Note: the PDK is modified. The flow below ran on ASAP7 with modified .lib files, in which the cells' delays, pin capacitances and power were randomly rescaled. The results are therefore not those of the original ASAP7. The other PDK files (.lef, .gds, wire RC) are unchanged.

**src/rtl/dmem_ctrl_pkg.sv**
```systemverilog
// Shared encodings and lane helpers for the dmem_ctrl data-memory access controller.
// Used by dmem_ctrl (top) and dmem_load_align.
package dmem_ctrl_pkg;

    localparam logic [1:0] SIZE_B   = 2'd0;
    localparam logic [1:0] SIZE_H   = 2'd1;
    localparam logic [1:0] SIZE_W   = 2'd2;
    localparam logic [1:0] SIZE_ILL = 2'd3;

    typedef enum logic {
        OWN_CORE   = 1'b0,
        OWN_LOADER = 1'b1
    } owner_e;

    typedef struct packed {
        owner_e     owner;
        logic       we;
        logic [1:0] size;
        logic [1:0] offset;
        logic       uns;
        logic       err;
    } resp_info_t;

    // Misaligned halves and words are truncated to their natural boundary.
    function automatic logic [1:0] lane_offset(input logic [1:0] size, input logic [1:0] addr_lo);
        case (size)
            SIZE_H:  return {addr_lo[1], 1'b0};
            SIZE_W:  return 2'b00;
            default: return addr_lo;
        endcase
    endfunction

    function automatic logic [3:0] lane_we(input logic [1:0] size, input logic [1:0] offset);
        case (size)
            SIZE_B:  return 4'b0001 << offset;
            SIZE_H:  return 4'b0011 << offset;
            SIZE_W:  return 4'b1111;
            default: return 4'b0000;
        endcase
    endfunction

    // Replication puts the store byte/half into every lane it could target.
    function automatic logic [31:0] lane_wdata(input logic [1:0] size, input logic [31:0] wdata);
        case (size)
            SIZE_B:  return {4{wdata[7:0]}};
            SIZE_H:  return {2{wdata[15:0]}};
            default: return wdata;
        endcase
    endfunction

endpackage

```
**src/rtl/dmem_load_align.sv**
```systemverilog
// Load-data alignment: shifts the addressed bytes of the bank word down and
// sign- or zero-extends them to 32 bits. Purely combinational.
module dmem_load_align
    import dmem_ctrl_pkg::*;
(
    input  logic [31:0] mem_rdata,
    input  logic [1:0]  offset,
    input  logic [1:0]  size,
    input  logic        is_unsigned,
    output logic [31:0] rdata
);

    logic [31:0] shifted;
    logic        sign_b;
    logic        sign_h;

    assign shifted = mem_rdata >> {offset, 3'b000};
    assign sign_b  = ~is_unsigned & shifted[7];
    assign sign_h  = ~is_unsigned & shifted[15];

    always_comb begin
        rdata = '0;
        case (size)
            SIZE_B:  rdata = {{24{sign_b}}, shifted[7:0]};
            SIZE_H:  rdata = {{16{sign_h}}, shifted[15:0]};
            SIZE_W:  rdata = shifted;
            default: rdata = '0;
        endcase
    end

endmodule

```
**src/rtl/dmem_ctrl.sv**
```systemverilog
// Two-port (core / loader) access controller for four byte-lane data-memory banks.
// Optional DMEM_CTRL_MISALIGN_CHECK_EN turns misaligned half/word accesses into errors.
module dmem_ctrl
    import dmem_ctrl_pkg::*;
#(
    parameter int CORE_PRIORITY = 0,
    parameter int ADDR_W        = 32
) (
    input  logic              clk,
    input  logic              rst_n,

    input  logic              c_req,
    output logic              c_ready,
    input  logic              c_we,
    input  logic [ADDR_W-1:0] c_addr,
    input  logic [31:0]       c_wdata,
    input  logic [1:0]        c_size,
    input  logic              c_unsigned,
    output logic              c_rvalid,
    output logic [31:0]       c_rdata,
    output logic              c_err,

    input  logic              l_req,
    output logic              l_ready,
    input  logic              l_we,
    input  logic [ADDR_W-1:0] l_addr,
    input  logic [31:0]       l_wdata,
    input  logic [1:0]        l_size,
    input  logic              l_unsigned,
    output logic              l_rvalid,
    output logic [31:0]       l_rdata,
    output logic              l_err,

    output logic              mem_valid,
    output logic [3:0]        mem_we,
    output logic [ADDR_W-1:0] mem_addr,
    output logic [31:0]       mem_wdata,
    input  logic [31:0]       mem_rdata
);

    owner_e            last_grant;
    logic              grant_c;
    logic              grant_l;
    logic              grant_any;

    owner_e            sel_owner;
    logic              sel_we;
    logic [ADDR_W-1:0] sel_addr;
    logic [31:0]       sel_wdata;
    logic [1:0]        sel_size;
    logic              sel_uns;
    logic [1:0]        sel_off;
    logic              sel_err;

    resp_info_t        resp_q;
    logic              resp_valid_q;
    logic [31:0]       load_data;
    logic [31:0]       resp_rdata;

    always_comb begin
        grant_c = 1'b0;
        grant_l = 1'b0;
        if (c_req && l_req) begin
            if (CORE_PRIORITY != 0 || last_grant == OWN_LOADER) begin
                grant_c = 1'b1;
            end else begin
                grant_l = 1'b1;
            end
        end else begin
            grant_c = c_req;
            grant_l = l_req;
        end
    end

    assign grant_any = grant_c | grant_l;
    assign c_ready   = grant_c;
    assign l_ready   = grant_l;

    always_comb begin
        sel_owner = OWN_CORE;
        sel_we    = c_we;
        sel_addr  = c_addr;
        sel_wdata = c_wdata;
        sel_size  = c_size;
        sel_uns   = c_unsigned;
        if (grant_l) begin
            sel_owner = OWN_LOADER;
            sel_we    = l_we;
            sel_addr  = l_addr;
            sel_wdata = l_wdata;
            sel_size  = l_size;
            sel_uns   = l_unsigned;
        end
    end

    assign sel_off = lane_offset(sel_size, sel_addr[1:0]);

`ifdef DMEM_CTRL_MISALIGN_CHECK_EN
    assign sel_err = (sel_size == SIZE_ILL)
                   || (sel_size == SIZE_H && sel_addr[0])
                   || (sel_size == SIZE_W && sel_addr[1:0] != 2'b00);
`else
    assign sel_err = (sel_size == SIZE_ILL);
`endif

    // Erroring requests are still accepted but never reach the banks.
    always_comb begin
        mem_valid = 1'b0;
        mem_we    = 4'b0000;
        mem_addr  = '0;
        mem_wdata = '0;
        if (grant_any && !sel_err) begin
            mem_valid = 1'b1;
            mem_addr  = {sel_addr[ADDR_W-1:2], 2'b00};
            if (sel_we) begin
                mem_we    = lane_we(sel_size, sel_off);
                mem_wdata = lane_wdata(sel_size, sel_wdata);
            end
        end
    end

    always_ff @(posedge clk or negedge rst_n) begin
        if (!rst_n) begin
            resp_valid_q <= 1'b0;
            resp_q       <= '0;
            last_grant   <= OWN_LOADER;
        end else begin
            resp_valid_q <= grant_any;
            if (grant_any) begin
                resp_q.owner  <= sel_owner;
                resp_q.we     <= sel_we;
                resp_q.size   <= sel_size;
                resp_q.offset <= sel_off;
                resp_q.uns    <= sel_uns;
                resp_q.err    <= sel_err;
                last_grant    <= sel_owner;
            end
        end
    end

    dmem_load_align u_load_align (
        .mem_rdata   (mem_rdata),
        .offset      (resp_q.offset),
        .size        (resp_q.size),
        .is_unsigned (resp_q.uns),
        .rdata       (load_data)
    );

    assign resp_rdata = (resp_q.we || resp_q.err) ? 32'h0 : load_data;

    assign c_rvalid = resp_valid_q && (resp_q.owner == OWN_CORE);
    assign l_rvalid = resp_valid_q && (resp_q.owner == OWN_LOADER);
    assign c_err    = c_rvalid && resp_q.err;
    assign l_err    = l_rvalid && resp_q.err;
    assign c_rdata  = c_rvalid ? resp_rdata : 32'h0;
    assign l_rdata  = l_rvalid ? resp_rdata : 32'h0;

endmodule

```
**config.mk**
```make
export PLATFORM = asap7
export DESIGN_NAME = dmem_ctrl
export DESIGN_NICKNAME = d
export VERILOG_FILES = /design/src/rtl/dmem_ctrl_pkg.sv /design/src/rtl/dmem_load_align.sv /design/src/rtl/dmem_ctrl.sv
export SDC_FILE = /design/constraint.sdc
export NUM_CORES = 1
export LEC_CHECK = 0
export BUFFER_PORTS_ARGS = -buffer_cell BUFx2_ASAP7_75t_R
export CAP_MARGIN = 20
export CORE_MARGIN = 1
export CORE_UTILIZATION = 35
export CORNER = TC
export CTS_BUF_LIST = BUFx8_ASAP7_75t_R
export DETAILED_ROUTE_END_ITERATION = 6
export PLACE_DENSITY = 0.71
export RECOVER_POWER = 100
export SETUP_SLACK_MARGIN = 30.0
export SLEW_MARGIN = 20
export SYNTH_ARGS = -nofsm -noshare
export SYNTH_HDL_FRONTEND = slang
export SYNTH_HIERARCHICAL = 1
export SYNTH_MINIMUM_KEEP_SIZE = 0
export SYNTH_SLANG_ARGS = --single-unit
export TC_NLDM_LIB_FILES = /design/modified/asap7sc7p5t_AO_RVT_TT_nldm_211120.lib /design/modified/asap7sc7p5t_INVBUF_RVT_TT_nldm_220122.lib /design/modified/asap7sc7p5t_OA_RVT_TT_nldm_211120.lib /design/modified/asap7sc7p5t_SIMPLE_RVT_TT_nldm_211120.lib /design/modified/asap7sc7p5t_SEQ_RVT_TT_nldm_220123.lib
```
**constraint.sdc**
```tcl
# times in ps, capacitances in fF
create_clock -name clk -period 390 [get_ports clk]
set_input_delay 78 -clock clk [delete_from_list [all_inputs] [get_ports clk]]
set_output_delay 78 -clock clk [all_outputs]
set_load 2 [all_outputs]
```
**asap7_excerpts/config.mk**
```make
# From asap7/config.mk (excerpt)
# A value set with ?= is a default, which the design's own settings replace.
export DONT_USE_CELLS          = *x1p*_ASAP7* *xp*_ASAP7*
export DONT_USE_CELLS          += SDF* ICG*
export IO_PLACER_H             ?= M4
export IO_PLACER_V             ?= M5
export MIN_ROUTING_LAYER       ?= M2
export MIN_CLK_ROUTING_LAYER   ?= M4
export MAX_ROUTING_LAYER       ?= M7
```
**asap7_excerpts/tech.lef**
```lef
# From asap7/lef/asap7_tech_1x_201209.lef (excerpt)
LAYER M2
  TYPE ROUTING ;
  DIRECTION HORIZONTAL ;
  WIDTH 0.018 ;
  PITCH 0.045 0.036 ;
END M2
LAYER M3
  TYPE ROUTING ;
  DIRECTION VERTICAL ;
  PITCH 0.036 ;
  WIDTH 0.018 ;
END M3
LAYER M4
  TYPE ROUTING ;
  DIRECTION HORIZONTAL ;
  PITCH 0.048 ;
  WIDTH 0.024 ;
END M4
LAYER M5
  TYPE ROUTING ;
  DIRECTION VERTICAL ;
  PITCH 0.048 ;
  WIDTH 0.024 ;
END M5
LAYER M6
  TYPE ROUTING ;
  DIRECTION HORIZONTAL ;
  PITCH 0.064 ;
  WIDTH 0.032 ;
END M6
LAYER M7
  TYPE ROUTING ;
  DIRECTION VERTICAL ;
  PITCH 0.064 ;
  WIDTH 0.032 ;
  TYPE ROUTING ;
  DIRECTION VERTICAL ;
END M7
# From asap7/lef/asap7sc7p5t_28_R_1x_220121a.lef (excerpt)
SITE asap7sc7p5t
  CLASS CORE ;
  SIZE 0.054 BY 0.270 ;
END asap7sc7p5t
```
**asap7_excerpts/setRC.tcl**
```tcl
# From asap7/setRC.tcl (excerpt)
# kohm/um and fF/um, for estimates until the routed wires are extracted.
set_layer_rc -layer M2 -resistance 4.62311E-02 -capacitance 1.84542E-01
set_layer_rc -layer M3 -resistance 3.63251E-02 -capacitance 1.53955E-01
set_layer_rc -layer M4 -resistance 2.03083E-02 -capacitance 1.89434E-01
set_layer_rc -layer M5 -resistance 1.93005E-02 -capacitance 1.71593E-01
set_layer_rc -layer M6 -resistance 1.18619E-02 -capacitance 1.76146E-01
set_layer_rc -layer M7 -resistance 1.25311E-02 -capacitance 1.47030E-01
set_wire_rc -signal -resistance 3.23151E-02 -capacitance 1.73323E-01
set_wire_rc -clock -resistance 5.13971E-02 -capacitance 1.44549E-01
```
**asap7_excerpts/modified/cells.lib**
```liberty
/* Modified .lib (not the original ASAP7 values) */
/* Excerpt of the modified library that the flow read. It holds, for a selection of cell families,
   the type with the most instances after synthesis (run 1). Some cells of the worst setup path
   after layout (run 1) are included. Some of that path's arcs have their delay table, with only the
   index points near the path's slews and loads. Of an arc's conditions, only those that set its
   delay on the path are kept. Further tables are examples, with their first few index points only.
   Units and nominal conditions, the same in each file, are given once. Other cells, attributes and
   tables are omitted. */
/* /design/modified/asap7sc7p5t_AO_RVT_TT_nldm_211120.lib (modified) */
library (asap7sc7p5t_AO_RVT_TT_nldm_211120) {
  delay_model : table_lookup;
  capacitive_load_unit (1,ff);
  leakage_power_unit : "1pW";
  time_unit : "1ps";
  voltage_unit : "1V";
  nom_voltage : 0.7;
  lu_table_template (delay_template_7x7_x1) {
    variable_1 : input_net_transition;
    variable_2 : total_output_net_capacitance;
  }
  power_lut_template (power_template_7x7_x1) {
    variable_1 : input_transition_time;
    variable_2 : total_output_net_capacitance;
  }
  cell (AO21x1_ASAP7_75t_R) {
    area : 0.08748;
    leakage_power () {
      value : 101.92;
    }
    pin (Y) {
      direction : output;
      function : "(A1 * A2) + (B)";
      max_capacitance : 46.08;
      timing () {
        related_pin : "B";
        timing_sense : positive_unate;
        timing_type : combinational;
        when : "(!A1 * A2)";
        cell_fall (delay_template_7x7_x1) {
          index_1 ("5, 10");
          index_2 ("0.72, 1.44");
          values ( \
            "36.6256, 41.9957", \
            "38.8228, 44.1934" \
          );
        }
      }
      internal_power () {
        related_pin : "B";
        when : "(!A1 * !A2)";
        rise_power (power_template_7x7_x1) {
          index_1 ("5, 10, 20");
          index_2 ("0.72, 1.44, 2.88");
          values ( \
            "0.148576, 0.154535, 0.159414", \
            "0.142461, 0.148083, 0.153142", \
            "0.136469, 0.141208, 0.147591" \
          );
        }
      }
    }
    pin (A1) {
      direction : input;
      capacitance : 0.500422;
      rise_capacitance : 0.500422;
      fall_capacitance : 0.492731;
    }
    pin (A2) {
      direction : input;
      capacitance : 0.513018;
      rise_capacitance : 0.513018;
      fall_capacitance : 0.512649;
    }
    pin (B) {
      direction : input;
      capacitance : 0.513663;
      rise_capacitance : 0.508059;
      fall_capacitance : 0.513663;
    }
  }
  cell (AO32x1_ASAP7_75t_R) {
    area : 0.11664;
    pin (Y) {
      direction : output;
      function : "(A1 * A2 * A3) + (B1 * B2)";
      max_capacitance : 46.08;
      timing () {
        related_pin : "B1";
        timing_sense : positive_unate;
        timing_type : combinational;
        when : "(A1 * A2 * !A3 * B2)";
        cell_fall (delay_template_7x7_x1) {
          index_1 ("5, 10, 20");
          index_2 ("0.72, 1.44, 2.88");
          values ( \
            "49.516, 55.5301, 65.5989", \
            "52.0018, 58.2116, 68.1072", \
            "57.1349, 63.1849, 73.2575" \
          );
        }
      }
    }
    pin (A1) {
      direction : input;
      capacitance : 0.452159;
      rise_capacitance : 0.44866;
      fall_capacitance : 0.452159;
    }
    pin (A2) {
      direction : input;
      capacitance : 0.375185;
      rise_capacitance : 0.375185;
      fall_capacitance : 0.371864;
    }
    pin (A3) {
      direction : input;
      capacitance : 0.418794;
      rise_capacitance : 0.418794;
      fall_capacitance : 0.414946;
    }
    pin (B1) {
      direction : input;
      capacitance : 0.398746;
      rise_capacitance : 0.398746;
      fall_capacitance : 0.398733;
    }
    pin (B2) {
      direction : input;
      capacitance : 0.36102;
      rise_capacitance : 0.36102;
      fall_capacitance : 0.355927;
    }
  }
}
/* /design/modified/asap7sc7p5t_INVBUF_RVT_TT_nldm_220122.lib (modified) */
library (asap7sc7p5t_INVBUF_RVT_TT_nldm_211120) {
  lu_table_template (delay_template_7x7_x1) {
    variable_1 : input_net_transition;
    variable_2 : total_output_net_capacitance;
  }
  power_lut_template (power_template_7x7_x1) {
    variable_1 : input_transition_time;
    variable_2 : total_output_net_capacitance;
  }
  cell (BUFx2_ASAP7_75t_R) {
    area : 0.0729;
    leakage_power () {
      value : 103.684;
    }
    pin (Y) {
      direction : output;
      function : "A";
      max_capacitance : 92.16;
      internal_power () {
        related_pin : "A";
        rise_power (power_template_7x7_x1) {
          index_1 ("5, 10, 20");
          index_2 ("1.44, 2.88");
          values ( \
            "0.3024, 0.316861", \
            "0.296058, 0.309318", \
            "0.282856, 0.291321" \
          );
        }
      }
    }
    pin (A) {
      direction : input;
      capacitance : 0.432766;
      rise_capacitance : 0.432766;
      fall_capacitance : 0.432726;
    }
  }
  cell (BUFx6f_ASAP7_75t_R) {
    area : 0.1458;
    pin (Y) {
      direction : output;
      function : "A";
      max_capacitance : 184.32;
      timing () {
        related_pin : "A";
        timing_sense : positive_unate;
        timing_type : combinational;
        cell_fall (delay_template_7x7_x1) {
          index_1 ("10, 20, 40, 80");
          index_2 ("2.88, 5.76, 11.52, 23.04, 46.08");
          values ( \
            "16.6247, 18.74, 22.2814, 28.5996, 40.6545", \
            "19.9848, 22.0702, 25.6119, 31.9151, 43.9523", \
            "25.6373, 27.8262, 31.4909, 37.8458, 49.8672", \
            "33.4438, 35.8265, 39.6442, 46.1637, 58.2649" \
          );
        }
      }
    }
    pin (A) {
      direction : input;
      capacitance : 0.974325;
      rise_capacitance : 0.973369;
      fall_capacitance : 0.974325;
    }
  }
  cell (INVx1_ASAP7_75t_R) {
    area : 0.04374;
    leakage_power () {
      value : 42.4618;
    }
    pin (Y) {
      direction : output;
      function : "!A";
      max_capacitance : 46.08;
    }
    pin (A) {
      direction : input;
      capacitance : 0.595131;
      rise_capacitance : 0.595131;
      fall_capacitance : 0.594861;
    }
  }
  cell (INVx2_ASAP7_75t_R) {
    area : 0.05832;
    pin (Y) {
      direction : output;
      function : "!A";
      max_capacitance : 92.16;
      timing () {
        related_pin : "A";
        timing_sense : negative_unate;
        timing_type : combinational;
        cell_fall (delay_template_7x7_x1) {
          index_1 ("40, 80");
          index_2 ("2.88, 5.76, 11.52");
          values ( \
            "19.6932, 27.6239, 39.6299", \
            "26.113, 37.2102, 53.3178" \
          );
        }
      }
    }
    pin (A) {
      direction : input;
      capacitance : 1.1451;
      rise_capacitance : 1.1451;
      fall_capacitance : 1.14395;
    }
  }
}
/* /design/modified/asap7sc7p5t_OA_RVT_TT_nldm_211120.lib (modified) */
library (asap7sc7p5t_OA_RVT_TT_nldm_211120) {
  lu_table_template (delay_template_7x7_x1) {
    variable_1 : input_net_transition;
    variable_2 : total_output_net_capacitance;
  }
  cell (OA211x2_ASAP7_75t_R) {
    area : 0.11664;
    leakage_power () {
      value : 213.902;
    }
    pin (Y) {
      direction : output;
      function : "(A1 * B * C) + (A2 * B * C)";
      max_capacitance : 92.16;
      timing () {
        related_pin : "A1";
        timing_sense : positive_unate;
        timing_type : combinational;
        cell_rise (delay_template_7x7_x1) {
          index_1 ("5, 10");
          index_2 ("1.44, 2.88, 5.76");
          values ( \
            "25.7887, 29.8929, 36.7451", \
            "27.17, 31.2792, 38.1234" \
          );
        }
      }
    }
    pin (A1) {
      direction : input;
      capacitance : 0.439283;
      rise_capacitance : 0.434811;
      fall_capacitance : 0.439283;
    }
    pin (A2) {
      direction : input;
      capacitance : 0.465217;
      rise_capacitance : 0.464986;
      fall_capacitance : 0.465217;
    }
    pin (B) {
      direction : input;
      capacitance : 0.354431;
      rise_capacitance : 0.354431;
      fall_capacitance : 0.348794;
    }
    pin (C) {
      direction : input;
      capacitance : 0.364009;
      rise_capacitance : 0.364009;
      fall_capacitance : 0.35627;
    }
  }
}
/* /design/modified/asap7sc7p5t_SIMPLE_RVT_TT_nldm_211120.lib (modified) */
library (asap7sc7p5t_SIMPLE_RVT_TT_nldm_211120) {
  lu_table_template (delay_template_7x7_x1) {
    variable_1 : input_net_transition;
    variable_2 : total_output_net_capacitance;
  }
  power_lut_template (power_template_7x7_x1) {
    variable_1 : input_transition_time;
    variable_2 : total_output_net_capacitance;
  }
  cell (AND2x2_ASAP7_75t_R) {
    area : 0.08748;
    leakage_power () {
      value : 122.825;
    }
    pin (Y) {
      direction : output;
      function : "(A * B)";
      max_capacitance : 92.16;
      internal_power () {
        related_pin : "B";
        rise_power (power_template_7x7_x1) {
          index_1 ("5, 10, 20");
          index_2 ("1.44, 2.88");
          values ( \
            "0.245136, 0.256234", \
            "0.240401, 0.251377", \
            "0.231872, 0.238242" \
          );
        }
      }
    }
    pin (A) {
      direction : input;
      capacitance : 0.483326;
      rise_capacitance : 0.483326;
      fall_capacitance : 0.470103;
    }
    pin (B) {
      direction : input;
      capacitance : 0.526322;
      rise_capacitance : 0.526025;
      fall_capacitance : 0.526322;
    }
  }
  cell (AND2x4_ASAP7_75t_R) {
    area : 0.1458;
    pin (Y) {
      direction : output;
      function : "(A * B)";
      max_capacitance : 184.32;
      timing () {
        related_pin : "B";
        timing_sense : positive_unate;
        timing_type : combinational;
        cell_fall (delay_template_7x7_x1) {
          index_1 ("20, 40");
          index_2 ("2.88, 5.76");
          values ( \
            "22.1702, 25.0455", \
            "28.1161, 31.0509" \
          );
        }
      }
    }
    pin (A) {
      direction : input;
      capacitance : 1.02282;
      rise_capacitance : 1.02282;
      fall_capacitance : 1.00014;
    }
    pin (B) {
      direction : input;
      capacitance : 0.986417;
      rise_capacitance : 0.98545;
      fall_capacitance : 0.986417;
    }
  }
  cell (NAND2x1_ASAP7_75t_R) {
    area : 0.08748;
    leakage_power () {
      value : 136.853;
    }
    pin (Y) {
      direction : output;
      function : "(!A) + (!B)";
      max_capacitance : 46.08;
      timing () {
        related_pin : "A";
        timing_sense : negative_unate;
        timing_type : combinational;
        cell_rise (delay_template_7x7_x1) {
          index_1 ("5, 10");
          index_2 ("0.72, 1.44");
          values ( \
            "12.4525, 16.0096", \
            "14.511, 18.1848" \
          );
        }
      }
    }
    pin (A) {
      direction : input;
      capacitance : 1.109;
      rise_capacitance : 1.109;
      fall_capacitance : 1.06845;
    }
    pin (B) {
      direction : input;
      capacitance : 1.10917;
      rise_capacitance : 1.1075;
      fall_capacitance : 1.10917;
    }
  }
  cell (NOR2x1_ASAP7_75t_R) {
    area : 0.08748;
    leakage_power () {
      value : 89.4485;
    }
    pin (Y) {
      direction : output;
      function : "(!A * !B)";
      max_capacitance : 46.08;
      timing () {
        related_pin : "A";
        timing_sense : negative_unate;
        timing_type : combinational;
        cell_rise (delay_template_7x7_x1) {
          index_1 ("5, 10");
          index_2 ("0.72, 1.44");
          values ( \
            "13.7693, 17.9317", \
            "16, 20.1953" \
          );
        }
      }
    }
    pin (A) {
      direction : input;
      capacitance : 0.941278;
      rise_capacitance : 0.905918;
      fall_capacitance : 0.941278;
    }
    pin (B) {
      direction : input;
      capacitance : 0.956149;
      rise_capacitance : 0.956149;
      fall_capacitance : 0.953827;
    }
  }
  cell (OR3x1_ASAP7_75t_R) {
    area : 0.08748;
    leakage_power () {
      value : 82.9807;
    }
    pin (Y) {
      direction : output;
      function : "(A) + (B) + (C)";
      max_capacitance : 46.08;
      timing () {
        related_pin : "A";
        timing_sense : positive_unate;
        timing_type : combinational;
        cell_fall (delay_template_7x7_x1) {
          index_1 ("20, 40");
          index_2 ("0.72, 1.44");
          values ( \
            "45.077, 50.5292", \
            "53.3947, 58.9702" \
          );
        }
      }
    }
    pin (A) {
      direction : input;
      capacitance : 0.68615;
      rise_capacitance : 0.68615;
      fall_capacitance : 0.683718;
    }
    pin (B) {
      direction : input;
      capacitance : 0.641552;
      rise_capacitance : 0.628422;
      fall_capacitance : 0.641552;
    }
    pin (C) {
      direction : input;
      capacitance : 0.641884;
      rise_capacitance : 0.627529;
      fall_capacitance : 0.641884;
    }
  }
  cell (TIEHIx1_ASAP7_75t_R) {
    area : 0.04374;
    leakage_power () {
      value : 0.754076;
    }
    pin (H) {
      direction : output;
      function : "1";
    }
  }
  cell (XOR2x2_ASAP7_75t_R) {
    area : 0.16038;
    leakage_power () {
      value : 196.222;
    }
    pin (Y) {
      direction : output;
      function : "(A * !B) + (!A * B)";
      max_capacitance : 92.16;
      timing () {
        related_pin : "A";
        timing_sense : positive_unate;
        timing_type : combinational;
        when : "!B";
        cell_rise (delay_template_7x7_x1) {
          index_1 ("5, 10");
          index_2 ("1.44, 2.88, 5.76");
          values ( \
            "30.2365, 35.3645, 44.153", \
            "31.8199, 36.9444, 45.7327" \
          );
        }
      }
    }
    pin (A) {
      direction : input;
      capacitance : 0.976087;
      rise_capacitance : 0.889496;
      fall_capacitance : 0.976087;
    }
    pin (B) {
      direction : input;
      capacitance : 1.03035;
      rise_capacitance : 1.03035;
      fall_capacitance : 1.0222;
    }
  }
}
/* /design/modified/asap7sc7p5t_SEQ_RVT_TT_nldm_220123.lib (modified) */
library (asap7sc7p5t_SEQ_RVT_TT_nldm_220123) {
  lu_table_template (delay_template_7x7) {
    variable_1 : input_net_transition;
    variable_2 : total_output_net_capacitance;
  }
  cell (DFFASRHQNx1_ASAP7_75t_R) {
    area : 0.37908;
    leakage_power () {
      value : 455.917;
    }
    pin (QN) {
      direction : output;
      function : "IQN";
      max_capacitance : 46.08;
      timing () {
        related_pin : "CLK";
        timing_sense : non_unate;
        timing_type : rising_edge;
        cell_rise (delay_template_7x7) {
          index_1 ("5, 10");
          index_2 ("0.72, 1.44");
          values ( \
            "93.8534, 103.345", \
            "97.0096, 106.498" \
          );
        }
      }
    }
    pin (CLK) {
      direction : input;
      capacitance : 0.379577;
      rise_capacitance : 0.379577;
      fall_capacitance : 0.378099;
    }
    pin (D) {
      direction : input;
      capacitance : 0.460577;
      rise_capacitance : 0.460577;
      fall_capacitance : 0.458179;
    }
    pin (RESETN) {
      direction : input;
      capacitance : 0.606628;
      rise_capacitance : 0.606628;
      fall_capacitance : 0.604606;
    }
    pin (SETN) {
      direction : input;
      capacitance : 0.885149;
      rise_capacitance : 0.883337;
      fall_capacitance : 0.885149;
    }
    ff (IQN,IQNN) {
      clear : "!SETN";
      clocked_on : "CLK";
      next_state : "!D";
      preset : "!RESETN";
    }
  }
}
```
# results with the modified .lib
## Use of the excerpt's cells after synthesis (run 1)

Instances and area:

| cell type | number | area of all instances (um^2) |
|---|---|---|
| AND2x2 | 215 | 18.808 |
| AO21x1 | 119 | 10.410 |
| BUFx2 | 59 | 4.301 |
| OR3x1 | 34 | 2.974 |
| INVx1 | 21 | 0.919 |
| OA211x2 | 18 | 2.100 |
| DFFASRHQNx1 | 10 | 3.791 |
| NAND2x1 | 6 | 0.525 |
| BUFx6f | 5 | 0.729 |
| AO32x1 | 4 | 0.467 |
| NOR2x1 | 3 | 0.262 |
| AND2x4 | 2 | 0.292 |
| XOR2x2 | 1 | 0.160 |
| INVx2 | 1 | 0.058 |
| TIEHIx1 | 1 | 0.044 |
| other types (15) | 118 | 11.431 |
| total | 617 | 57.270 |

## Cell delays on the worst setup path of the routed design (run 1)

With extracted wires. A load is pins plus wire; the timer also models wire resistance, so a delay can differ from the table's value at that load.

| start of the path | value |
|---|---|
| path type | flip-flop to output port |
| launch clock arrival | 38.6 ps |

Arc by arc:

| cell type | timing arc | edge in and out | input wire delay (ps) | slew at the input (ps) | load (fF) | cell delay (ps) | arrival at the output (ps) |
|---|---|---|---|---|---|---|---|
| DFFASRHQNx1 | CLK->QN | rise->rise | 0.0 | 9.8 | 1.25 | 103.9 | 142.5 |
| INVx2 | A->Y | rise->fall | 0.1 | 44.3 | 4.94 | 26.2 | 168.8 |
| AND2x4 | B->Y | fall->fall | 0.2 | 31.7 | 1.53 | 24.3 | 193.3 |
| AO21x1 | B->Y | fall->fall | 0.1 | 7.5 | 0.64 | 37.1 | 230.5 |
| AO32x1 | B1->Y | fall->fall | 0.1 | 16.2 | 1.12 | 58.5 | 289.1 |
| BUFx6f | A->Y | fall->fall | 0.1 | 25.5 | 13.00 | 26.2 | 315.3 |
| OR3x1 | A->Y | fall->fall | 3.9 | 23.6 | 1.44 | 52.0 | 371.1 |
| AND2x2 | A->Y | fall->fall | 0.1 | 26.8 | 1.36 | 25.8 | 397.1 |
| BUFx6f | A->Y | fall->fall | 0.2 | 10.2 | 2.19 | 16.1 | 413.4 |

| at the end point | value |
|---|---|
| arrival time | 413.6 ps |
| required time | 312.0 ps |
| slack | -101.6 ps |

# results with the modified .lib
==> results by group, run 1 <==
Yosys
  • Unique masters post-synth: 30
  • Synthesized instance count: 617
  • Simple-gate share of the synthesized area: 51.2%
  • Mean Syn Cell Area: 0.0928 um^2
  • Most area-hungry cell type in the Yosys netlist: AND2x2
  • Syn. warnings: 33
  • Area share of the largest cell type after synthesis: 32.8%
  • Post-synth top cells: 215 x AND2x2, 119 x AO21x1, 59 x BUFx2, 36 x AND3x1, 34 x OR3x1
  • Synth area leaders: AND2x2 33%, AO21x1 18%, BUFx2 7.5%
  • Adder-Cell Fraction of Synth Area: 0%
  • Async SR Flop Fraction: 100%
  • XOR/XNOR Fraction of Synth Area: 0.280%
  • Seq/Total Area, Yosys: 6.62%
  • Compound-Gate Fraction of Synth Area: 29.4%
  • Most numerous cell in the Yosys netlist: AND2x2
  • Main combinational cell family by area after synthesis: simple AND/OR/NAND/NOR gates
  • Main synth FF type: DFFASRHQNx1
  • Mapped cell area: 57.3 um^2
  • Register bit total from synthesis: 10

GRT
  • Largest net degree at the start of global routing: 33
  • Vias in the first global route: 6879
  • GRT Total Usage: 12.1%
  • First-pass GRT wire length: 3380 um
  • Total congestion overflow: 0

Final layout
  • Share of cells above drive strength 1: 72.9%
  • Final Non-Filler Cells: 1076
  • Filler cell count: 821
  • Post-Layout Inst Area: 103 um^2
  • Antenna Cells: 0
  • P&R area growth vs syn: 80.7%
  • Final nets: 1155

Critical path
  • CP Launch Type: flip-flop
  • Worst-path maximum fanout: 16
  • Worst r2r src: last_grant$_DFFE_PN1P_
  • Crit. End Element: output port
  • R2R cell count: 8
  • CP endpoint: c_rdata[22]
  • Critical Path RT: 312 ps
  • Worst setup startpoint: resp_q[3]$_DFFE_PN0P_
  • CP Data Arrival Time: 414 ps
  • FF-to-FF End: resp_q[0]$_DFFE_PN0P_
  • Worst setup path class: flip-flop to output port
  • R2R Setup Slk: 1 ps

Clocking
  • CTS root buf: BUFx8
  • Inserted Clock Buffers: 3
  • CTS sink cnt: 10
  • Clock buffer depth: 2
  • Hold-fix buffers at CTS: 0
  • CTS tree: built
  • Worst-path clk slew: 10 ps
  • Worst skew pair latency: 39 ps
  • # H-tree levels: 1

Power
  • NetSw: 187 uW
  • Share of total power in the clock network: 9.5%
  • Sw frac: 25.4%
  • PD cells: 7120 mW/mm^2
  • Worst VDD drop: 0.00187 V
  • Seq pwr share: 7.2%
  • Total chip power: 737 uW
  • Leakage: 0.105 uW
  • Power share of the combinational group: 83.4%
  • Internal power: 550 uW

Timing
  • Highest achievable clock rate: 2030 MHz
  • Hold Slack: 14.7 ps
  • Final hold violations: 0
  • Slew margin rel.: 71.2%
  • Final Max Slew Viols: 0
  • Least-Margin Pin Slew: 92.2 ps
  • Fin crit period: 492 ps
  • Period utilisation layout: 126%
  • Final setup margin: -102 ps
  • Setup Skew: 0.678 ps
  • Setup violators final: 131
  • RSZ-0062 raised after global routing: yes

Route
  • First DRT Iteration DRCs: 183
  • WL per Instance: 2.12 um
  • Antenna Violating Nets Remaining: 0
  • Vias: 7042
  • DR DRC count: 0
  • Vias per cell: 6.54
  • Drt first pass iters: 4
  • Post-Route WL: 2280 um

Run status
  • Violated checks: setup timing
  • Status: complete, but fails checks

Flow run
  • Max_cap viols: 0

Floorplanning
  • Die Y: 14.8 um
  • Die W: 14.8 um
  • Core Area: 162 um^2
  • Initial Util: 35.4%
  • Ports: 311
  • Row count: 47
  • Die Footprint: 219 um^2

Place
  • IO Port Bufs: 308
  • Placed insts: 1038
  • GPL Wtd Cong: 0.573
  • DP Wirelength: 1750 um
  • Area after DPL: 87.6 um^2

Min path
  • Min-Delay Path Class: input port to asynchronous set/reset pin
==> cell families after synthesis <==
| kind of cell | Yosys count |
|---|---|
| xor+xnor | 1 |
| simple gates | 332 |
| compound gates | 176 |
| buf+inv | 96 |
| flops | 10 |
| other cells | 2 |
==> cell usage in the layout, fill, tap and decap left out, drive strengths merged, types with 2 or more instances in the layout <==
| master | netlist | final |
|---|---|---|
| BUF | 72 | 425 |
| AND2 | 217 | 217 |
| AO21 | 135 | 135 |
| AND3 | 36 | 36 |
| OR3 | 34 | 34 |
| INV | 24 | 24 |
| OR2 | 23 | 23 |
| OA211 | 18 | 18 |
| OA21 | 10 | 12 |
| AND4 | 12 | 12 |
| DFFASRHQN | 10 | 10 |
| TIEHI | 1 | 10 |
| NAND2 | 6 | 6 |
| AOI21 | 4 | 4 |
| AO32 | 4 | 4 |
| NOR2 | 3 | 3 |
| OAI21 | 2 | 2 |
| TIELO | 1 | 2 |
| AOI211 | 2 | 2 |
==> layer usage <==
metal	up-vias	track usage, %	routed length [um]
M1	2776	-	-
M2	3470	23.8	710
M3	595	23.6	1030
M4	201	5.98	319
M5	0	5.71	222
M6	0	0	0
M7	-	0	0
==> worst max-delay path, cell delays in order, from the launching register on <==
cell	delay (ps)
DFFASRHQNx1	104
INVx2	26
AND2x4	24
AO21x1	37
AO32x1	59
BUFx6f	26
OR3x1	52
AND2x2	26
BUFx6f	16
==> layout make-up <==
cell class / count / area [um^2] / share of cell area, %
multi-input cells: 511 / 49.7 / 48.1
repair buffers: 421 / 44.8 / 43.3
flip-flops and latches: 10 / 3.79 / 3.66
well taps: 94 / 2.74 / 2.65
inverters: 24 / 1.18 / 1.14
clock buffers: 4 / 0.700 / 0.676
tie cells: 12 / 0.525 / 0.507
==> sequential cells by signal, indices dropped and copies added (netlist names) <==
register,flops
resp_q,8
last_grant,1
resp_valid_q,1
==> metrics by stage <==
step | util (%) | TNS, ps | worst slack, ps
after floorplan | - | -2240 | -36.3
after detailed placement | 54.2 | -4602 | -58.0
final | 64.0 | -10273 | -102
after global placement | 54.2 | -4398 | -55.2
after CTS | 62.1 | -9750 | -96.7
after global routing | 64.0 | -11399 | -107
==> worst min-delay path by stage <==
stage | cells past startpoint | to | from
after floorplan | 0 | last_grant$_DFFE_PN1P_ | rst_n
after detailed placement | 1 | resp_q[3]$_DFFE_PN0P_ | rst_n
after CTS | 1 | resp_q[3]$_DFFE_PN0P_ | rst_n
after global routing | 1 | resp_q[3]$_DFFE_PN0P_ | rst_n
after global placement | 1 | resp_q[3]$_DFFE_PN0P_ | rst_n
final | 1 | resp_q[3]$_DFFE_PN0P_ | rst_n
==> power by group through the flow <==
stage / logic [uW] / clock network (uW) / registers (uW)
floorplan: 333 / 0 / 53.2
global placement: 476 / 0 / 53.4
detailed placement: 477 / 0 / 53.5
CTS: 588 / 70.3 / 52.9
global route: 630 / 71.5 / 53.0
finish: 614 / 69.8 / 52.8
==> repair_timing <==
action	CTS	global route
endpoints found under the hold margin	0	0
gates resized for setup	312	40
pin swaps	52	49
endpoints found under the setup margin	131	135
gates cloned	6	3
setup buffers	17	8
No activity file was read; power rests on OpenSTA's default activity.
==> run 2: changes to the inputs <==
Settings changed: CORE_MARGIN 1 to unset, CTS_BUF_LIST BUFx8_ASAP7_75t_R to unset.
# results with the modified .lib
==> run 2 against run 1 <==
  * Total power decreased by 3.7%
  * Die area did not move
  * Clock-buffer cell count is the same
  * Hold slack got worse by 8.0 ps
  * Clock power shrank 41%
  * Clock skew increased by 0.29 ps
  * The run still ends with setup timing unresolved
  * Critical path type unchanged
  * First-iteration DRC count decreased by 9.3%
  * Sequential share of layout area is essentially flat
  * Register-to-register slack barely moved
  * Critical endpoint unchanged
  * Routed wire length fell by 0.13%
==> results by group, run 2 (synthesis gave the netlist of run 1 again) <==
Run status
  • Status: complete, but fails checks
  • Violated checks: setup timing

Clocking
  • # H-tree levels: 1
  • CTS sink cnt: 10
  • Inserted Clock Buffers: 3
  • Clock buffer depth: 2
  • Worst skew pair latency: 43 ps
  • Worst-path clk slew: 13 ps
  • CTS root buf: BUFx4
  • Hold-fix buffers at CTS: 0
  • CTS tree: built

Timing
  • Final setup margin: -108 ps
  • Least-Margin Pin Slew: 77.7 ps
  • Final Max Slew Viols: 0
  • Final hold violations: 0
  • Period utilisation layout: 128%
  • Highest achievable clock rate: 2010 MHz
  • Setup violators final: 131
  • Hold Slack: 6.70 ps
  • RSZ-0062 raised after global routing: yes
  • Fin crit period: 498 ps
  • Setup Skew: 0.970 ps
  • Slew margin rel.: 75.7%

Final layout
  • Max FFs per register: 8
  • Biggest registers after layout: resp_q x8, last_grant x1, resp_valid_q x1
  • Final Non-Filler Cells: 1078
  • Largest Register: resp_q
  • Filler cell count: 830
  • Multi-input logic area: 49.7 um^2
  • Final nets: 1157
  • Commonest cells after routing, fill and taps aside: 184 x BUFx2, 160 x AND2x2, 136 x BUFx6f
  • Antenna Cells: 0
  • Commonest non-fill, non-tap cell in the layout: BUFx2
  • Final Util: 63.9%
  • FF+latch area: 3.79 um^2
  • Post-Layout Inst Area: 103 um^2
  • P&R area growth vs syn: 80.5%
  • Share of cells above drive strength 1: 73.0%

Power
  • Worst VDD drop: 0.00157 V
  • PD cells: 6860 mW/mm^2
  • Leakage: 0.105 uW

GRT
  • Total congestion overflow: 0
  • Largest net degree at the start of global routing: 33
  • First-pass GRT wire length: 3390 um
  • Vias in the first global route: 6881
  • GRT Total Usage: 12.1%

Critical path
  • Slowest-stage cell, CP: DFFASRHQNx1
  • CP Launch Type: flip-flop
  • WP buf/inv: 3
  • Critical Path RT: 312 ps
  • Crit. End Element: output port
  • Most frequent cell on the critical path: BUFx6f
  • Worst r2r src: last_grant$_DFFE_PN1P_
  • CP top delay family: flip-flops
  • CP Data Arrival Time: 420 ps
  • Delay of the slowest cell on the worst path: 106 ps
  • Worst setup startpoint: resp_q[3]$_DFFE_PN0P_
  • Crit-path cells: INVx2 -> AND2x4 -> AO21x1 -> AO32x1 -> BUFx6f -> OR3x1 -> AND2x2 -> BUFx6f
  • Worst setup path class: flip-flop to output port
  • Worst-path maximum fanout: 16

Route
  • Drt first pass iters: 3
  • DR WL M3: 1030 um
  • DR DRC count: 0
  • Vias per cell: 6.51
  • M4 Wirelength: 317 um
  • WL per Instance: 2.12 um
  • Routed length on M2: 712 um
  • Antenna Violating Nets Remaining: 0
  • Vias: 7020
  • First DRT Iteration DRCs: 166
  • Post-Route WL: 2280 um

Min path
  • Min-Delay Path Class: input port to asynchronous set/reset pin

Place
  • Placed insts: 1038
  • DP Wirelength: 1750 um
  • Area after DPL: 87.6 um^2
  • IO Port Bufs: 308
  • Place WS: -58.0 ps
  • GPL Wtd Cong: 0.573

Floorplanning
  • Initial Util: 35.4%
  • Die W: 14.8 um
  • Row count: 47
  • Die Y: 14.8 um
  • Die Footprint: 219 um^2
  • Core Area: 162 um^2
  • Ports: 311

Flow run
  • Max_cap viols: 0
-- run 2: changes by cell type in the layout (fill, tap and decap cells not counted) --
| cell | change |
|---|---|
| BUFx4f | +1 |
| BUFx2 | -1 |
| BUFx4 | +3 |
| BUFx8 | -4 |
| BUFx3 | +3 |
-- run 2: where the power goes --
part           switching (uW)  total, uW  internal (uW)  leakage [uW]
logic                     175        616            441         0.101
clock network            9.11       41.2           32.1      0.000376
registers                1.92       52.1           50.2       0.00276
total                     186        710            523         0.105
-- run 2: final cells by class --
class                   count  area share [%]
clock buffers               4           0.409
inverters                  24            1.14
multi-input cells         511            48.1
flip-flops and latches     10            3.67
well taps                  94            2.65
tie cells                  12           0.508
repair buffers            423            43.5
-- run 2: metal layers --
metal / up-vias / track usage, % / share of wire [%]
M2: 3442 / 23.8 / 31
M5: 0 / 5.71 / 9.6
M4: 199 / 5.98 / 14
M6: 0 / 0 / 0
M3: 599 / 23.6 / 45
M7: - / 0 / 0
M1: 2780 / - / -
-- run 2: what timing repair did --
item	in CTS	in global routing
endpoints found under the setup margin	131	136
pin swaps	52	49
resized for setup	312	40
cloned	6	3
setup buffers	17	10
hold endpoints to repair	0	0
-- run 2: path summary, 6_finish.rpt --
check	to	cells after the start	slack, ps
worst max register to register	resp_q[0]$_DFFE_PN0P_	8	1
worst max-delay path	c_rdata[22]	8	-108
max in group asynchronous	last_grant$_DFFE_PN1P_	1	334
worst min register to register	resp_q[5]$_DFFE_PN0P_	3	122
min in group clk	last_grant$_DFFE_PN1P_	3	53
worst min-delay path	resp_q[3]$_DFFE_PN0P_	1	7
-- run 2: stage by stage --
step / TNS, ps / total power (uW)
2_1_floorplan: -2240 / 387
3_3_place_gp: -4398 / 529
3_5_place_dp: -4602 / 531
4_1_cts: -10631 / 682
5_1_grt: -12399 / 728
6_report: -11072 / 710
-- run 2: worst reg2reg max path, stage delays in order (launching register included) --
cell and delay (ps):
DFFASRHQNx1 111, OAI21x1 21, BUFx2 24, BUFx2 28, BUFx2 41, AO21x1 50, BUFx2 30, AND3x1 25
AO21x1 27
==> run 3: changes to the inputs <==
Settings changed: CORE_UTILIZATION 35 to 40, PLACE_DENSITY 0.71 to unset, PLACE_DENSITY_LB_ADDON set to 0.12, SYNTH_HIERARCHICAL 1 to unset, SYNTH_MINIMUM_KEEP_SIZE 0 to unset.
# results with the modified .lib
==> run 3 against run 2 <==
  * The flow still finishes with violations (setup timing)
  * Sequential share of layout area grew 0.090 points
  * Largest cell class unchanged
  * Synthesized area is 2.6% lower
  * Setup slack worse by 8.5 ps
  * Sequential power hardly changed
  * Critical path type unchanged
==> results by group, run 3 <==
Yosys
  • Most numerous cell in the Yosys netlist: AND2x2
  • Syn. warnings: 1
  • Seq/Total Area, Yosys: 6.80%
  • Register bit total from synthesis: 10
  • Post-synth top cells: 141 x AND2x2, 125 x AO21x1, 69 x BUFx2, 52 x OR3x1, 44 x OA211x2
  • Synth area leaders: AND2x2 22%, AO21x1 20%, OA211x2 9.2%
  • Main synth FF type: DFFASRHQNx1
  • Async SR Flop Fraction: 100%
  • Unique masters post-synth: 32
  • Synthesized instance count: 587
  • Most area-hungry cell type in the Yosys netlist: AND2x2
  • Mean Syn Cell Area: 0.0950 um^2
  • Mapped cell area: 55.8 um^2
  • Area share of the largest cell type after synthesis: 22.1%

Critical path
  • Crit-path cells: BUFx3 -> INVx2 -> AO21x2 -> BUFx6f -> AO21x1 -> BUFx6f -> OR3x1 -> OA211x2 -> BUFx6f
  • Critical Path RT: 312 ps
  • Worst setup startpoint: last_grant$_DFFE_PN1P_
  • Most frequent cell on the critical path: BUFx6f
  • CP top delay family: compound AO/OA/AOI/OAI gates
  • CP Data Arrival Time: 429 ps
  • Crit. End Element: output port
  • WP buf/inv: 5
  • Slowest-stage cell, CP: DFFASRHQNx1
  • Worst r2r src: last_grant$_DFFE_PN1P_
  • Delay of the slowest cell on the worst path: 98 ps
  • CP Launch Type: flip-flop
  • Worst setup path class: flip-flop to output port
  • Worst-path maximum fanout: 9

Run status
  • Violated checks: setup timing
  • Status: complete, but fails checks

Final layout
  • Share of cells above drive strength 1: 70.3%
  • Largest Register: resp_q
  • Max FFs per register: 8
  • P&R area growth vs syn: 80.9%
  • Biggest registers after layout: resp_q x8, last_grant x1, resp_valid_q x1
  • Antenna Cells: 0
  • Post-Layout Inst Area: 101 um^2
  • Commonest cells after routing, fill and taps aside: 184 x BUFx2, 132 x BUFx3, 124 x AO21x1
  • Commonest non-fill, non-tap cell in the layout: BUFx2
  • Final nets: 1136

Power
  • Worst VDD drop: 0.00284 V
  • Total chip power: 701 uW
  • PD cells: 6950 mW/mm^2
  • Leakage: 0.0985 uW

Timing
  • Final setup margin: -117 ps
  • Slew margin rel.: 70.9%
  • Period utilisation layout: 130%
  • Least-Margin Pin Slew: 93.0 ps
  • Final hold violations: 0
  • Fin crit period: 507 ps
  • Setup_tns: -13197 ps
  • Setup violators final: 133
  • Setup Skew: 1.15 ps
  • Final Max Slew Viols: 0
  • Highest achievable clock rate: 1970 MHz
  • RSZ-0062 raised after global routing: yes

GRT
  • GRT Total Usage: 13.4%
  • Largest net degree at the start of global routing: 31
  • Vias in the first global route: 6934
  • First-pass GRT wire length: 3350 um
  • Total congestion overflow: 0

Route
  • Post-Route WL: 2300 um
  • First DRT Iteration DRCs: 74
  • Vias: 7171
  • DR DRC count: 0
  • Drt first pass iters: 4
  • DR WL M3: 1120 um
  • WL per Instance: 2.20 um
  • Routed length on M2: 662 um
  • M4 Wirelength: 325 um
  • Antenna Violating Nets Remaining: 0
  • Vias per cell: 6.84

Clocking
  • # H-tree levels: 1
  • Inserted Clock Buffers: 3
  • CTS sink cnt: 10
  • Hold-fix buffers at CTS: 0
  • Worst-path clk slew: 14 ps
  • Clock buffer depth: 2
  • CTS tree: built
  • Worst skew pair latency: 43 ps
  • CTS root buf: BUFx4

Place
  • Area after DPL: 85.2 um^2
  • IO Port Bufs: 308
  • GPL Wtd Cong: 0.598
  • DP Wirelength: 1750 um

Floorplanning
  • Die Footprint: 191 um^2
  • Initial Util: 40.8%
  • Row count: 43
  • Die Y: 13.8 um
  • Core Area: 137 um^2
  • Ports: 311
  • Die W: 13.8 um

Min path
  • Min-Delay Path Class: input port to asynchronous set/reset pin

Flow run
  • Max_cap viols: 0
==> run 3: cell count changes after synthesis, moves of 12 or more <==
cell / before / now
OA211x2: 18 / 44
NOR2x1: 3 / 32
AND3x1: 36 / 8
AND2x2: 215 / 141
AO21x2: 16 / 1
OR2x2: 23 / 11
NAND2x1: 6 / 24
OR3x1: 34 / 52
==> run 3: repair_timing <==
| item | CTS | global route |
|---|---|---|
| endpoints found under the setup margin | 137 | 138 |
| pin swaps | 80 | 22 |
| gates resized for setup | 231 | 97 |
| setup buffers | 24 | 7 |
| cloned | 10 | 3 |
==> run 3: layout make-up <==
class                      instances  area (um^2)
multi-input combinational        483         48.7
tie                               12        0.525
fill                             689         35.8
tap                               86         2.51
clock buffer                       4        0.423
sequential                        10         3.79
inverter                          14        0.744
timing repair buffer             440         44.3
==> run 3: power breakdown <==
| part | leakage, uW | switching (uW) | internal [uW] |
|---|---|---|---|
| logic | 0.0954 | 181 | 426 |
| clock network | 0.000376 | 9.71 | 32.1 |
| registers | 0.00279 | 1.65 | 50.7 |
==> run 3: worst paths after layout <==
path,end,slack (ps),cells after the start
max,mem_wdata[14],-117,9
min,resp_q[3]$_DFFE_PN0P_,7,1
max reg2reg,resp_q[0]$_DFFE_PN0P_,-16,11
min reg2reg,resp_q[6]$_DFFE_PN0P_,109,2
max in group asynchronous,last_grant$_DFFE_PN1P_,334,1
min in group clk,resp_q[1]$_DFFE_PN0P_,59,2
==> run 3: worst register-to-register path, delay by kind of cell, from the launching register on <==
family | cells | stage delay, ps
DFF | 1 | 99
AOI/OAI and AO/OA | 4 | 134
buffers and inverters | 7 | 137
==> run 3: logic make-up after synthesis <==
| logic type | count (synthesis) | share of synthesized area (%) |
|---|---|---|
| XOR/XNOR | 1 | 0.288 |
| AND/OR/NAND/NOR | 286 | 46.1 |
| buffers and inverters | 93 | 11.8 |
| AO/OA/AOI/OAI | 195 | 34.9 |
| flip-flops | 10 | 6.80 |
| other | 2 | 0.157 |
==> run 3: metal layers <==
metal | vias to the layer above | part of all wire (%) | track usage (%)
M1 | 2740 | - | -
M2 | 3591 | 29 | 23.6
M3 | 649 | 48 | 28.8
M4 | 189 | 14 | 6.49
M5 | 2 | 8.6 | 6.63
M6 | 0 | 0 | 0
M7 | - | 0 | 0
==> run 3: per-stage QoR <==
stage / instances / utilization (%) / hold WS (ps) / worst slack [ps]
after floorplan: 597 / - / 29.2 / -94.1
after global placement: 1001 / 62.3 / 56.7 / -64.8
after detailed placement: 1001 / 62.3 / 56.5 / -69.4
after CTS: 1039 / 70.4 / 6.56 / -111
after global routing: 1049 / 73.8 / 5.57 / -125
final: 1049 / 73.8 / 7.17 / -117
